File: src/rtl/hazard_ctrl.sv
// Stall/flush sequencer for a 5-stage pipeline: load-use stall, taken-branch squash,
// multi-cycle MUL/DIV occupancy of EX, and a saturating stall-cycle counter.
module hazard_ctrl #(
    parameter int MDU_LATENCY = 4,
    parameter int CNT_W       = 16
) (
    input  logic             clk,
    input  logic             rst_n,
    input  logic [4:0]       id_rs1,
    input  logic [4:0]       id_rs2,
    input  logic             id_use_rs1,
    input  logic             id_use_rs2,
    input  logic             id_ex_valid,
    input  logic [4:0]       id_ex_rd,
    input  logic             id_ex_mem_read,
    input  logic             id_ex_muldiv,
    input  logic             ex_branch_taken,
    input  logic             stat_clr,
    output logic             pc_write,
    output logic             if_id_write,
    output logic             if_id_flush,
    output logic             id_ex_flush,
    output logic             ex_hold,
    output logic             ex_mem_bubble,
    output logic             mdu_start,
    output logic             mdu_busy,
    output logic [CNT_W-1:0] stall_count
);

    // Handshake: mdu_start is a single-cycle launch pulse; the MDU owns EX until
    // the release cycle, where ex_hold drops and the result moves on to EX/MEM.
    typedef enum logic {IDLE = 1'b0, BUSY = 1'b1} state_t;

    state_t     state, state_next;
    logic [7:0] cnt, cnt_next;

    logic rs_match;
    logic load_use;
    logic mdu_go;

    assign rs_match = (id_use_rs1 && (id_rs1 == id_ex_rd)) ||
                      (id_use_rs2 && (id_rs2 == id_ex_rd));
    assign mdu_go   = (state == IDLE) && id_ex_valid && id_ex_muldiv;
    assign load_use = id_ex_valid && id_ex_mem_read && (id_ex_rd != 5'd0) && rs_match;

    always_ff @(posedge clk or negedge rst_n) begin
        if (!rst_n) begin
            state <= IDLE;
            cnt   <= 8'd0;
        end else begin
            state <= state_next;
            cnt   <= cnt_next;
        end
    end

    always_comb begin
        state_next    = state;
        cnt_next      = cnt;
        pc_write      = 1'b1;
        if_id_write   = 1'b1;
        if_id_flush   = 1'b0;
        id_ex_flush   = 1'b0;
        ex_hold       = 1'b0;
        ex_mem_bubble = 1'b0;
        mdu_start     = 1'b0;
        mdu_busy      = 1'b0;
        case (state)
            IDLE: begin
                if (mdu_go) begin
                    mdu_start     = 1'b1;
                    ex_hold       = 1'b1;
                    ex_mem_bubble = 1'b1;
                    pc_write      = 1'b0;
                    if_id_write   = 1'b0;
                    state_next    = BUSY;
                    cnt_next      = 8'(MDU_LATENCY - 2);
                end else if (ex_branch_taken) begin
                    if_id_flush = 1'b1;
                    id_ex_flush = 1'b1;
                end else if (load_use) begin
                    pc_write    = 1'b0;
                    if_id_write = 1'b0;
                    id_ex_flush = 1'b1;
                end
            end
            BUSY: begin
                // Branch and load-use inputs are deliberately ignored while the MDU owns EX.
                mdu_busy = 1'b1;
                if (cnt != 8'd0) begin
                    ex_hold       = 1'b1;
                    ex_mem_bubble = 1'b1;
                    pc_write      = 1'b0;
                    if_id_write   = 1'b0;
                    cnt_next      = cnt - 8'd1;
                end else begin
                    state_next = IDLE;
                end
            end
            default: begin
                state_next = IDLE;
                cnt_next   = 8'd0;
            end
        endcase
    end

    always_ff @(posedge clk or negedge rst_n) begin
        if (!rst_n) begin
            stall_count <= '0;
        end else if (stat_clr) begin
            stall_count <= '0;
        end else if (!pc_write && (stall_count != {CNT_W{1'b1}})) begin
            stall_count <= stall_count + 1'b1;
        end
    end

endmodule

File: config.mk
export PLATFORM = asap7
export DESIGN_NAME = hazard_ctrl
export DESIGN_NICKNAME = d
export VERILOG_FILES = /design/src/rtl/hazard_ctrl.sv
export SDC_FILE = /design/constraint.sdc
export NUM_CORES = 1
export LEC_CHECK = 0
export BUFFER_PORTS_ARGS = -buffer_cell BUFx2_ASAP7_75t_R
export CAP_MARGIN = 20
export CORE_MARGIN = 0.75
export CORE_UTILIZATION = 54
export CORNER = BC
export DETAILED_ROUTE_END_ITERATION = 12
export PLACE_DENSITY = 0.82
export SKIP_CTS_REPAIR_TIMING = 1
export SKIP_LAST_GASP = 1
export SLEW_MARGIN = 20
export SYNTH_ARGS = -nofsm -noshare
export SYNTH_HDL_FRONTEND = slang
export SYNTH_SLANG_ARGS = --single-unit
File: constraint.sdc
# times in ps, capacitances in fF
create_clock -name clk -period 270 [get_ports clk]
set_input_delay 27 -clock clk [delete_from_list [all_inputs] [get_ports clk]]
set_output_delay 27 -clock clk [all_outputs]
set_load 0.5 [all_outputs]
==> results.sh, run 1 <==
export IMPL_worst_pin_slew_ps=85.9
export IMPL_cts_sinks=25
export IMPL_synth_cell_types=35
export IMPL_htreeDepth=1
export IMPL_start_kind="register"
export IMPL_drt_m2_wl_um=168
export IMPL_seq_area_frac_synth_pct=39.2
export IMPL_maxSlewViolCount=0
export IMPL_antenna_cells=0
export IMPL_via_count=1870
export IMPL_io_pins=48
export IMPL_rsz0062_at_grt="no"
export IMPL_die_y_um=8.19
export IMPL_port_buffers=47
export IMPL_wl_per_cell_um=1.47
export IMPL_grt_pass1_vias=1764
export IMPL_fill_cells=237
export IMPL_area_delta_synth_final_pct=28.2
export IMPL_period_share_pct=96.4
export IMPL_die_area_um2=67.1
export IMPL_leakage_nw=17.2
export IMPL_crit_path_end="if_id_write"
export IMPL_status="completed"
export IMPL_overflow=0
export IMPL_via_per_inst=6.15
export IMPL_postSynthAreaPerCell_um2=0.139
export IMPL_worst_r2r_startpoint="stall_count[6]"
export IMPL_r2r_cells=8
export IMPL_clockBufferDepth=2
export IMPL_clkTransAtPathRegs_ps=32
export IMPL_clk_latency_ps=38
export IMPL_drive_gt1_share_pct=41.4
export IMPL_regToRegSetupSlack_ps=14
export IMPL_ant_nets=0
export IMPL_place_congestion=0.527
export IMPL_grt_total_usage_pct=8.41
export IMPL_p_switching_mw=0.223
export IMPL_syn_area_um2=24.2
export IMPL_finClkSkew_ps=4.16
export IMPL_dr_pass1_iters=2
export IMPL_core_um2=43.0
export IMPL_grt_max_degree=26
export IMPL_stdcell_count=304
export IMPL_dp_hpwl_um=339
export IMPL_critPathArrivalTime_ps=233
export IMPL_setup_violations=0
export IMPL_dieWidth_um=8.19
export IMPL_holdWs_ps=6.78
export IMPL_initial_core_util_pct=56.2
export IMPL_ys_flop_type="DFFASRHQNx1"
export IMPL_clkPwrFrac_pct=15.2
export IMPL_fin_area_um2=31.0
export IMPL_clockRootBuffer="BUFx2"
export IMPL_tritoncts="done"
export IMPL_seq_power_share_pct=28.6
export IMPL_ys_warnings_count=1
export IMPL_wl_m4_um=43
export IMPL_crit_required_ps=243
export IMPL_crit_path_start="cnt[3]"
export IMPL_final_nets=281
export IMPL_cts_buffers=3
export IMPL_drtIter0Drc=19
export IMPL_synth_seq_cells=25
export IMPL_min_period_ps=260
export IMPL_swShare_pct=40.7
export IMPL_dp_cells=289
export IMPL_async_flop_share_pct=100
export IMPL_syn_inst=174
export IMPL_p_per_area_nw_per_um2=17700
export IMPL_std_cell_rows=24
export IMPL_hp_class="in2async"
export IMPL_worst_ir_drop_vdd_mv=3.41
export IMPL_r2r_end="stall_count[7]"
export IMPL_drv_cap=0
export IMPL_wl_m3_um=218
export IMPL_pwr_share_comb_pct=56.2
export IMPL_intPower_mw=0.326
export IMPL_endpoint_kind="primary output"
export IMPL_dpl_cell_area_um2=29.6
export IMPL_wirelength_um=448
export IMPL_grt_pass1_wl_um=751
export IMPL_max_freq_mhz=3840
export IMPL_cp_max_fo=13
export IMPL_crit_type="reg2out"
export IMPL_timing_hold_violations_final=0
export IMPL_slew_headroom_pct=73.1
export IMPL_drc=0
==> registers in the layout, summed over array words and instances (netlist names) <==
| signal | flops |
|---|---|
| stall_count | 16 |
| state | 1 |
| cnt | 8 |
==> layout make-up <==
class / instances / area (um^2) / share of cell area [%]
Multi-Input combinational cell: 112 / 12.5 / 40.2
Tap cell: 48 / 1.40 / 4.52
Timing Repair Buffer: 64 / 4.94 / 15.9
Tie cell: 25 / 1.09 / 3.53
Inverter: 26 / 1.18 / 3.81
Clock buffer: 4 / 0.452 / 1.46
Sequential cell: 25 / 9.48 / 30.6
==> how the worst min path moves through the flow <==
stage	from	end	slack, ps	cells past startpoint
floorplan	rst_n	cnt[0]	10	0
global placement	stat_clr	stall_count[15]	41	2
detailed placement	stat_clr	stall_count[11]	40	2
CTS	stat_clr	stall_count[11]	-4	2
global route	stat_clr	stall_count[11]	8	3
finish	rst_n	cnt[2]	7	2
==> cell usage after synthesis, types with 4 or more instances <==
cell type,instances,share of area [%]
AND3x1,13,4.7
AO21x1,18,6.5
AOI21x1,7,3.4
BUFx2,4,1.2
DFFASRHQNx1,25,39
INVx1,24,4.3
NAND2x1,5,1.8
NOR2x1,10,3.6
OA211x2,5,2.4
OA21x2,4,1.7
OAI21x1,6,2.9
OR3x4,6,3.3
XNOR2x2,9,6.0
==> worst max-delay path, cell delays in order (launching register included) <==
cell and delay, ps:
DFFASRHQNx1 55, AND3x1 25, AND4x1 30, AND2x4 20
NOR2x2 8, AO21x1 23, INVx3 16, BUFx2 17
==> cells by family (layout without fill, tap and decap cells) <==
kind of cell	Yosys count	after routing	synth area share (%)
AND/OR/NAND/NOR	58	58	25.2
buffers and inverters	36	94	9.11
AO/OA/AOI/OAI	45	45	20.4
flip-flops	25	25	39.2
XOR/XNOR	9	9	5.97
other	1	25	0.181
==> placed cells by master (no fill, tap or decap), drive strengths merged <==
master	count
INV	26
AOI22	1
NOR2	12
OR4	6
AND4	4
AO32	1
NAND2	5
OAI21	6
XNOR2	9
AND3	14
AND2	3
BUF	68
AOI211	2
DFFASRHQN	25
OA21	4
AO21	18
TIEHI	25
OR3	9
OR5	3
AOI21	7
OA211	5
NOR3	2
AO31	1
==> per-stage QoR <==
stage | setup WS (ps) | TNS (ps) | power, mW | utilization, %
global route | 1.13 | 0 | 0.570 | 72.0
floorplan | 12.3 | 0 | 0.395 | -
detailed placement | 6.82 | 0 | 0.433 | 68.7
CTS | -2.51 | -4.81 | 0.515 | 69.7
global placement | 11.0 | 0 | 0.430 | 68.7
finish | 9.65 | 0 | 0.549 | 72.0
==> power groups by stage <==
stage,Clock (mW),Sequential (mW),Combinational (mW)
after floorplan,0,0.159,0.236
final,0.0834,0.157,0.309
after CTS,0.0842,0.160,0.270
after detailed placement,0,0.163,0.269
after global routing,0.0875,0.158,0.324
after global placement,0,0.163,0.267
==> layer usage <==
layer,global-route usage [%],vias to the layer above,part of all wire (%)
M1,-,733,-
M2,19.3,1000,38
M3,16.4,111,49
M4,2.77,26,9.6
M5,2.66,0,3.8
M6,0,0,0
M7,0,-,0
Note: power is estimated with default switching activity, not from simulation.
==> run 2: changes to the inputs <==
Settings changed: PLACE_DENSITY 0.82 to not set, PLACE_DENSITY_LB_ADDON set to 0.15.
==> run 2 against run 1 <==
First-iteration DRC count is 120% higher. Setup slack worse by 1.2 ps. Utilization is 0.20 points higher. Power is 3.3% lower. Clock-buffer cell count stayed put. Clock power hardly changed. Fmax is 0.45% lower. Die area stayed put. Clock skew is 0.11 ps lower.
==> results.sh, run 2 (synthesis results as in run 1) <==
export IMPL_setup_violations=0
export IMPL_hp_class="in2async"
export IMPL_p_per_area_nw_per_um2=17100
export IMPL_cts_sinks=25
export IMPL_timing_hold_violations_final=0
export IMPL_clk_latency_ps=37
export IMPL_pre_cts_ws_ps=7.27
export IMPL_cp_max_fo=16
export IMPL_max_freq_mhz=3820
export IMPL_top_regs="stall_count (16), cnt (8), state (1)"
export IMPL_cp_cell_sequence="AND3x4 -> AND4x1 -> AND2x4 -> NOR2x2 -> AO21x1 -> INVx3 -> BUFx2"
export IMPL_final_nets=282
export IMPL_grt_pass1_wl_um=736
export IMPL_drive_gt1_share_pct=41.6
export IMPL_final_cell_mix="BUFx2 (52), DFFASRHQNx1 (25), TIEHIx1 (25)"
export IMPL_drtIter0Drc=41
export IMPL_die_area_um2=67.1
export IMPL_ant_nets=0
export IMPL_grt_total_usage_pct=8.25
export IMPL_overflow=0
export IMPL_via_per_inst=6.03
export IMPL_leakage_nw=17.6
export IMPL_largest_reg_flops=16
export IMPL_cts_buffers=3
export IMPL_fin_tns_setup_ps=0
export IMPL_die_y_um=8.19
export IMPL_grt_busiest_layer="M3"
export IMPL_critPathArrivalTime_ps=235
export IMPL_use_m4_pct=2.95
export IMPL_min_period_ps=262
export IMPL_fin_util_pct=72.2
export IMPL_clkTransAtPathRegs_ps=33
export IMPL_regMostFlops="stall_count"
export IMPL_cpPeakStageDelay_ps=52
export IMPL_io_pins=48
export IMPL_gr_usage_m3_pct=18.0
export IMPL_final_common_cell="BUFx2"
export IMPL_crit_required_ps=243
export IMPL_wirelength_um=439
export IMPL_grt_pass1_vias=1806
export IMPL_worst_ir_drop_vdd_mv=4.67
export IMPL_critPathSlowestCell="DFFASRHQNx1"
export IMPL_stdcell_count=305
export IMPL_worst_pin_slew_ps=82.2
export IMPL_dpl_cell_area_um2=29.9
export IMPL_fill_cells=239
export IMPL_fin_area_um2=31.1
export IMPL_dp_hpwl_um=347
export IMPL_start_kind="register"
export IMPL_cp_buffers_inverters=2
export IMPL_std_cell_rows=24
export IMPL_finClkSkew_ps=4.05
export IMPL_initial_core_util_pct=56.2
export IMPL_port_buffers=47
export IMPL_grt_max_degree=26
export IMPL_clockRootBuffer="BUFx2"
export IMPL_rsz0062_at_grt="no"
export IMPL_antenna_cells=0
export IMPL_period_share_pct=96.9
export IMPL_area_delta_synth_final_pct=28.6
export IMPL_dr_pass1_iters=3
export IMPL_core_um2=43.0
export IMPL_drv_cap=0
export IMPL_place_congestion=0.528
export IMPL_maxSlewViolCount=0
export IMPL_dieWidth_um=8.19
export IMPL_regToRegSetupSlack_ps=14
export IMPL_m2_usage_pct=16.6
export IMPL_path_delay_family="simple AND/OR/NAND/NOR gates"
export IMPL_wl_per_cell_um=1.44
export IMPL_status="completed"
export IMPL_drc=0
export IMPL_dp_cells=293
export IMPL_tritoncts="done"
export IMPL_worst_r2r_startpoint="stall_count[2]"
export IMPL_clockBufferDepth=2
export IMPL_endpoint_kind="primary output"
export IMPL_via_count=1839
export IMPL_setup_ws_ps=8.48
export IMPL_slew_headroom_pct=74.3
export IMPL_crit_type="reg2out"
export IMPL_crit_path_start="cnt[2]"
export IMPL_htreeDepth=1
## run 2: cell count changes in the layout (fill, tap and decap cells not counted), sizes merged
cell,delta
BUF,+1
## run 2: area by class of cell
class                           count  area (um^2)  share of cell area (%)
Multi-Input combinational cell    112         12.5                    40.1
Timing Repair Buffer               65         5.03                    16.2
Clock buffer                        4        0.452                    1.45
Tie cell                           25         1.09                    3.52
Inverter                           26         1.18                    3.80
Tap cell                           48         1.40                    4.50
Sequential cell                    25         9.48                    30.5
## run 2: worst reg2reg max path: cells and delay by family, from the launching register on
family	cells	stage delay (ps)
buffers and inverters	1	17
flip-flops	1	54
AND/OR/NAND/NOR	7	173
## run 2: final timing paths
kind,to,depth (start not counted)
max in group asynchronous,stall_count[11],2
min in group clk,stall_count[5],3
worst max register to register,stall_count[8],8
worst min register to register,stall_count[15],1
worst min-delay path,stall_count[1],2
worst max-delay path,if_id_write,7
## run 2: power by group
group / switching, mW / leakage [nW] / internal [mW]
combinational: 0.155 / 14.6 / 0.139
clock: 0.0432 / 0.359 / 0.0405
sequential: 0.0200 / 2.62 / 0.134
## run 2: layer usage
| layer | share of wire, % | wire length [um] | up-vias |
|---|---|---|---|
| M7 | 0 | 0 | - |
| M6 | 0 | 0 | 0 |
| M5 | 3.0 | 13 | 0 |
| M4 | 8.4 | 37 | 23 |
| M3 | 52 | 228 | 98 |
| M2 | 36 | 160 | 983 |
| M1 | - | - | 735 |
## run 2: through the flow
stage / power, mW / hold slack, ps
after floorplan: 0.395 / 10.1
after global placement: 0.436 / 41.0
after detailed placement: 0.438 / 41.0
after CTS: 0.519 / -2.06
after global routing: 0.551 / 8.75
final: 0.531 / 7.58
==> run 3: changes to the inputs <==
Settings changed: BUFFER_PORTS_ARGS -buffer_cell BUFx2_ASAP7_75t_R to -buffer_cell BUFx3_ASAP7_75t_R.
==> run 3 against run 2 <==
Non-clock buffer count increased by 2. Die area stayed put. Highest routed layer unchanged. Fmax is 0.31% higher. Largest cell class unchanged. Combinational power is 6% higher. Critical path type unchanged. Clock skew shrank 0.63 ps. Critical path depth unchanged. Clock power grew 2%.
==> results.sh, run 3 (synthesis results as in run 1) <==
export IMPL_status="completed"
export IMPL_via_per_inst=5.93
export IMPL_grt_total_usage_pct=8.77
export IMPL_place_congestion=0.525
export IMPL_period_share_pct=96.6
export IMPL_largest_reg_flops=16
export IMPL_fin_area_um2=31.9
export IMPL_worst_pin_slew_ps=62.9
export IMPL_critPathArrivalTime_ps=234
export IMPL_fill_cells=238
export IMPL_holdWs_ps=6.27
export IMPL_p_per_area_nw_per_um2=17200
export IMPL_intPower_mw=0.327
export IMPL_regToRegSetupSlack_ps=12
export IMPL_dp_cells=293
export IMPL_setup_ws_ps=9.30
export IMPL_endpoint_kind="primary output"
export IMPL_ant_nets=0
export IMPL_setup_violations=0
export IMPL_cts_buffers=3
export IMPL_fin_util_pct=74.2
export IMPL_wirelength_um=452
export IMPL_die_area_um2=67.1
export IMPL_p_switching_mw=0.221
export IMPL_clockRootBuffer="BUFx2"
export IMPL_clk_latency_ps=38
export IMPL_hp_class="in2reg"
export IMPL_seq_power_share_pct=27.7
export IMPL_top_regs="stall_count (16), cnt (8), state (1)"
export IMPL_final_common_cell="BUFx3"
export IMPL_clkTransAtPathRegs_ps=33
export IMPL_core_um2=43.0
export IMPL_htreeDepth=1
export IMPL_io_pins=48
export IMPL_pre_cts_ws_ps=7.64
export IMPL_cpPeakStageDelay_ps=49
export IMPL_drv_cap=0
export IMPL_via_count=1820
export IMPL_drive_gt1_share_pct=42.1
export IMPL_final_nets=284
export IMPL_crit_required_ps=243
export IMPL_pwr_share_comb_pct=56.8
export IMPL_cp_max_fo=16
export IMPL_fin_tns_setup_ps=0
export IMPL_regMostFlops="stall_count"
export IMPL_crit_type="reg2out"
export IMPL_cp_cell_sequence="AND3x4 -> AND4x1 -> AND2x4 -> NOR2x2 -> AO21x1 -> INVx3 -> BUFx3"
export IMPL_overflow=0
export IMPL_grt_pass1_vias=1822
export IMPL_dr_pass1_iters=2
export IMPL_rsz0062_at_grt="no"
export IMPL_wl_m4_um=45
export IMPL_slew_headroom_pct=80.3
export IMPL_area_delta_synth_final_pct=32.0
export IMPL_clkPwrFrac_pct=15.5
export IMPL_total_power_mw=0.548
export IMPL_grt_max_degree=26
export IMPL_cts_sinks=25
export IMPL_maxSlewViolCount=0
export IMPL_multi_input_area_um2=12.5
export IMPL_port_buffers=47
export IMPL_antenna_cells=0
export IMPL_dpl_cell_area_um2=30.6
export IMPL_drc=0
export IMPL_drtIter0Drc=27
export IMPL_worst_ir_drop_vdd_mv=4.69
export IMPL_wl_m3_um=233
export IMPL_grt_pass1_wl_um=775
export IMPL_min_period_ps=261
export IMPL_leakage_nw=18.9
export IMPL_initial_core_util_pct=56.2
export IMPL_clockBufferDepth=2
export IMPL_dieWidth_um=8.19
export IMPL_tritoncts="done"
export IMPL_std_cell_rows=24
export IMPL_die_y_um=8.19
export IMPL_wl_per_cell_um=1.47
export IMPL_swShare_pct=40.4
export IMPL_critPathSlowestCell="DFFASRHQNx1"
export IMPL_final_cell_mix="BUFx3 (62), DFFASRHQNx1 (25), TIEHIx1 (25)"
export IMPL_finClkSkew_ps=3.42
export IMPL_max_freq_mhz=3840
export IMPL_stdcell_count=307
export IMPL_start_kind="register"
export IMPL_timing_hold_violations_final=0
export IMPL_seq_area_um2=9.48
export IMPL_dp_hpwl_um=345
export IMPL_drt_m2_wl_um=157
[run 3: per-layer routing]
layer	GRT usage, %	part of all wire (%)	up-vias
M5	2.66	3.3	0
M6	0	0	0
M1	-	-	739
M4	3.63	10	25
M3	18.5	52	98
M2	17.9	35	958
M7	0	0	-
[run 3: power groups by stage]
stage,Sequential (mW),Clock (mW),Combinational [mW]
after CTS,0.158,0.0856,0.290
final,0.152,0.0849,0.311
after global placement,0.161,0,0.288
after global routing,0.153,0.0895,0.328
after detailed placement,0.161,0,0.289
after floorplan,0.159,0,0.236
[run 3: worst max-delay path: cells and delay by family (launching register included)]
family,cells,cell delay (ps)
AOI/OAI and AO/OA,1,22
buffers and inverters,2,35
DFF,1,49
and+or+nand+nor,4,84
[run 3: final cells by class]
cell class | instances | share of cell area [%]
Sequential cell | 25 | 29.7
Timing Repair Buffer | 67 | 18.4
Tie cell | 25 | 3.43
Multi-Input combinational cell | 112 | 39.0
Clock buffer | 4 | 1.42
Inverter | 26 | 3.70
Tap cell | 48 | 4.39
[run 3: worst paths after layout]
| path | startpoint | end | cells after the start |
|---|---|---|---|
| max in group asynchronous | rst_n | stall_count[5] | 4 |
| worst min-delay path | stat_clr | stall_count[15] | 3 |
| worst max-delay path | cnt[0] | if_id_write | 7 |
| min in group asynchronous | rst_n | stall_count[13] | 3 |
| worst max register to register | stall_count[2] | stall_count[6] | 8 |
| worst min register to register | stall_count[15] | stall_count[15] | 1 |
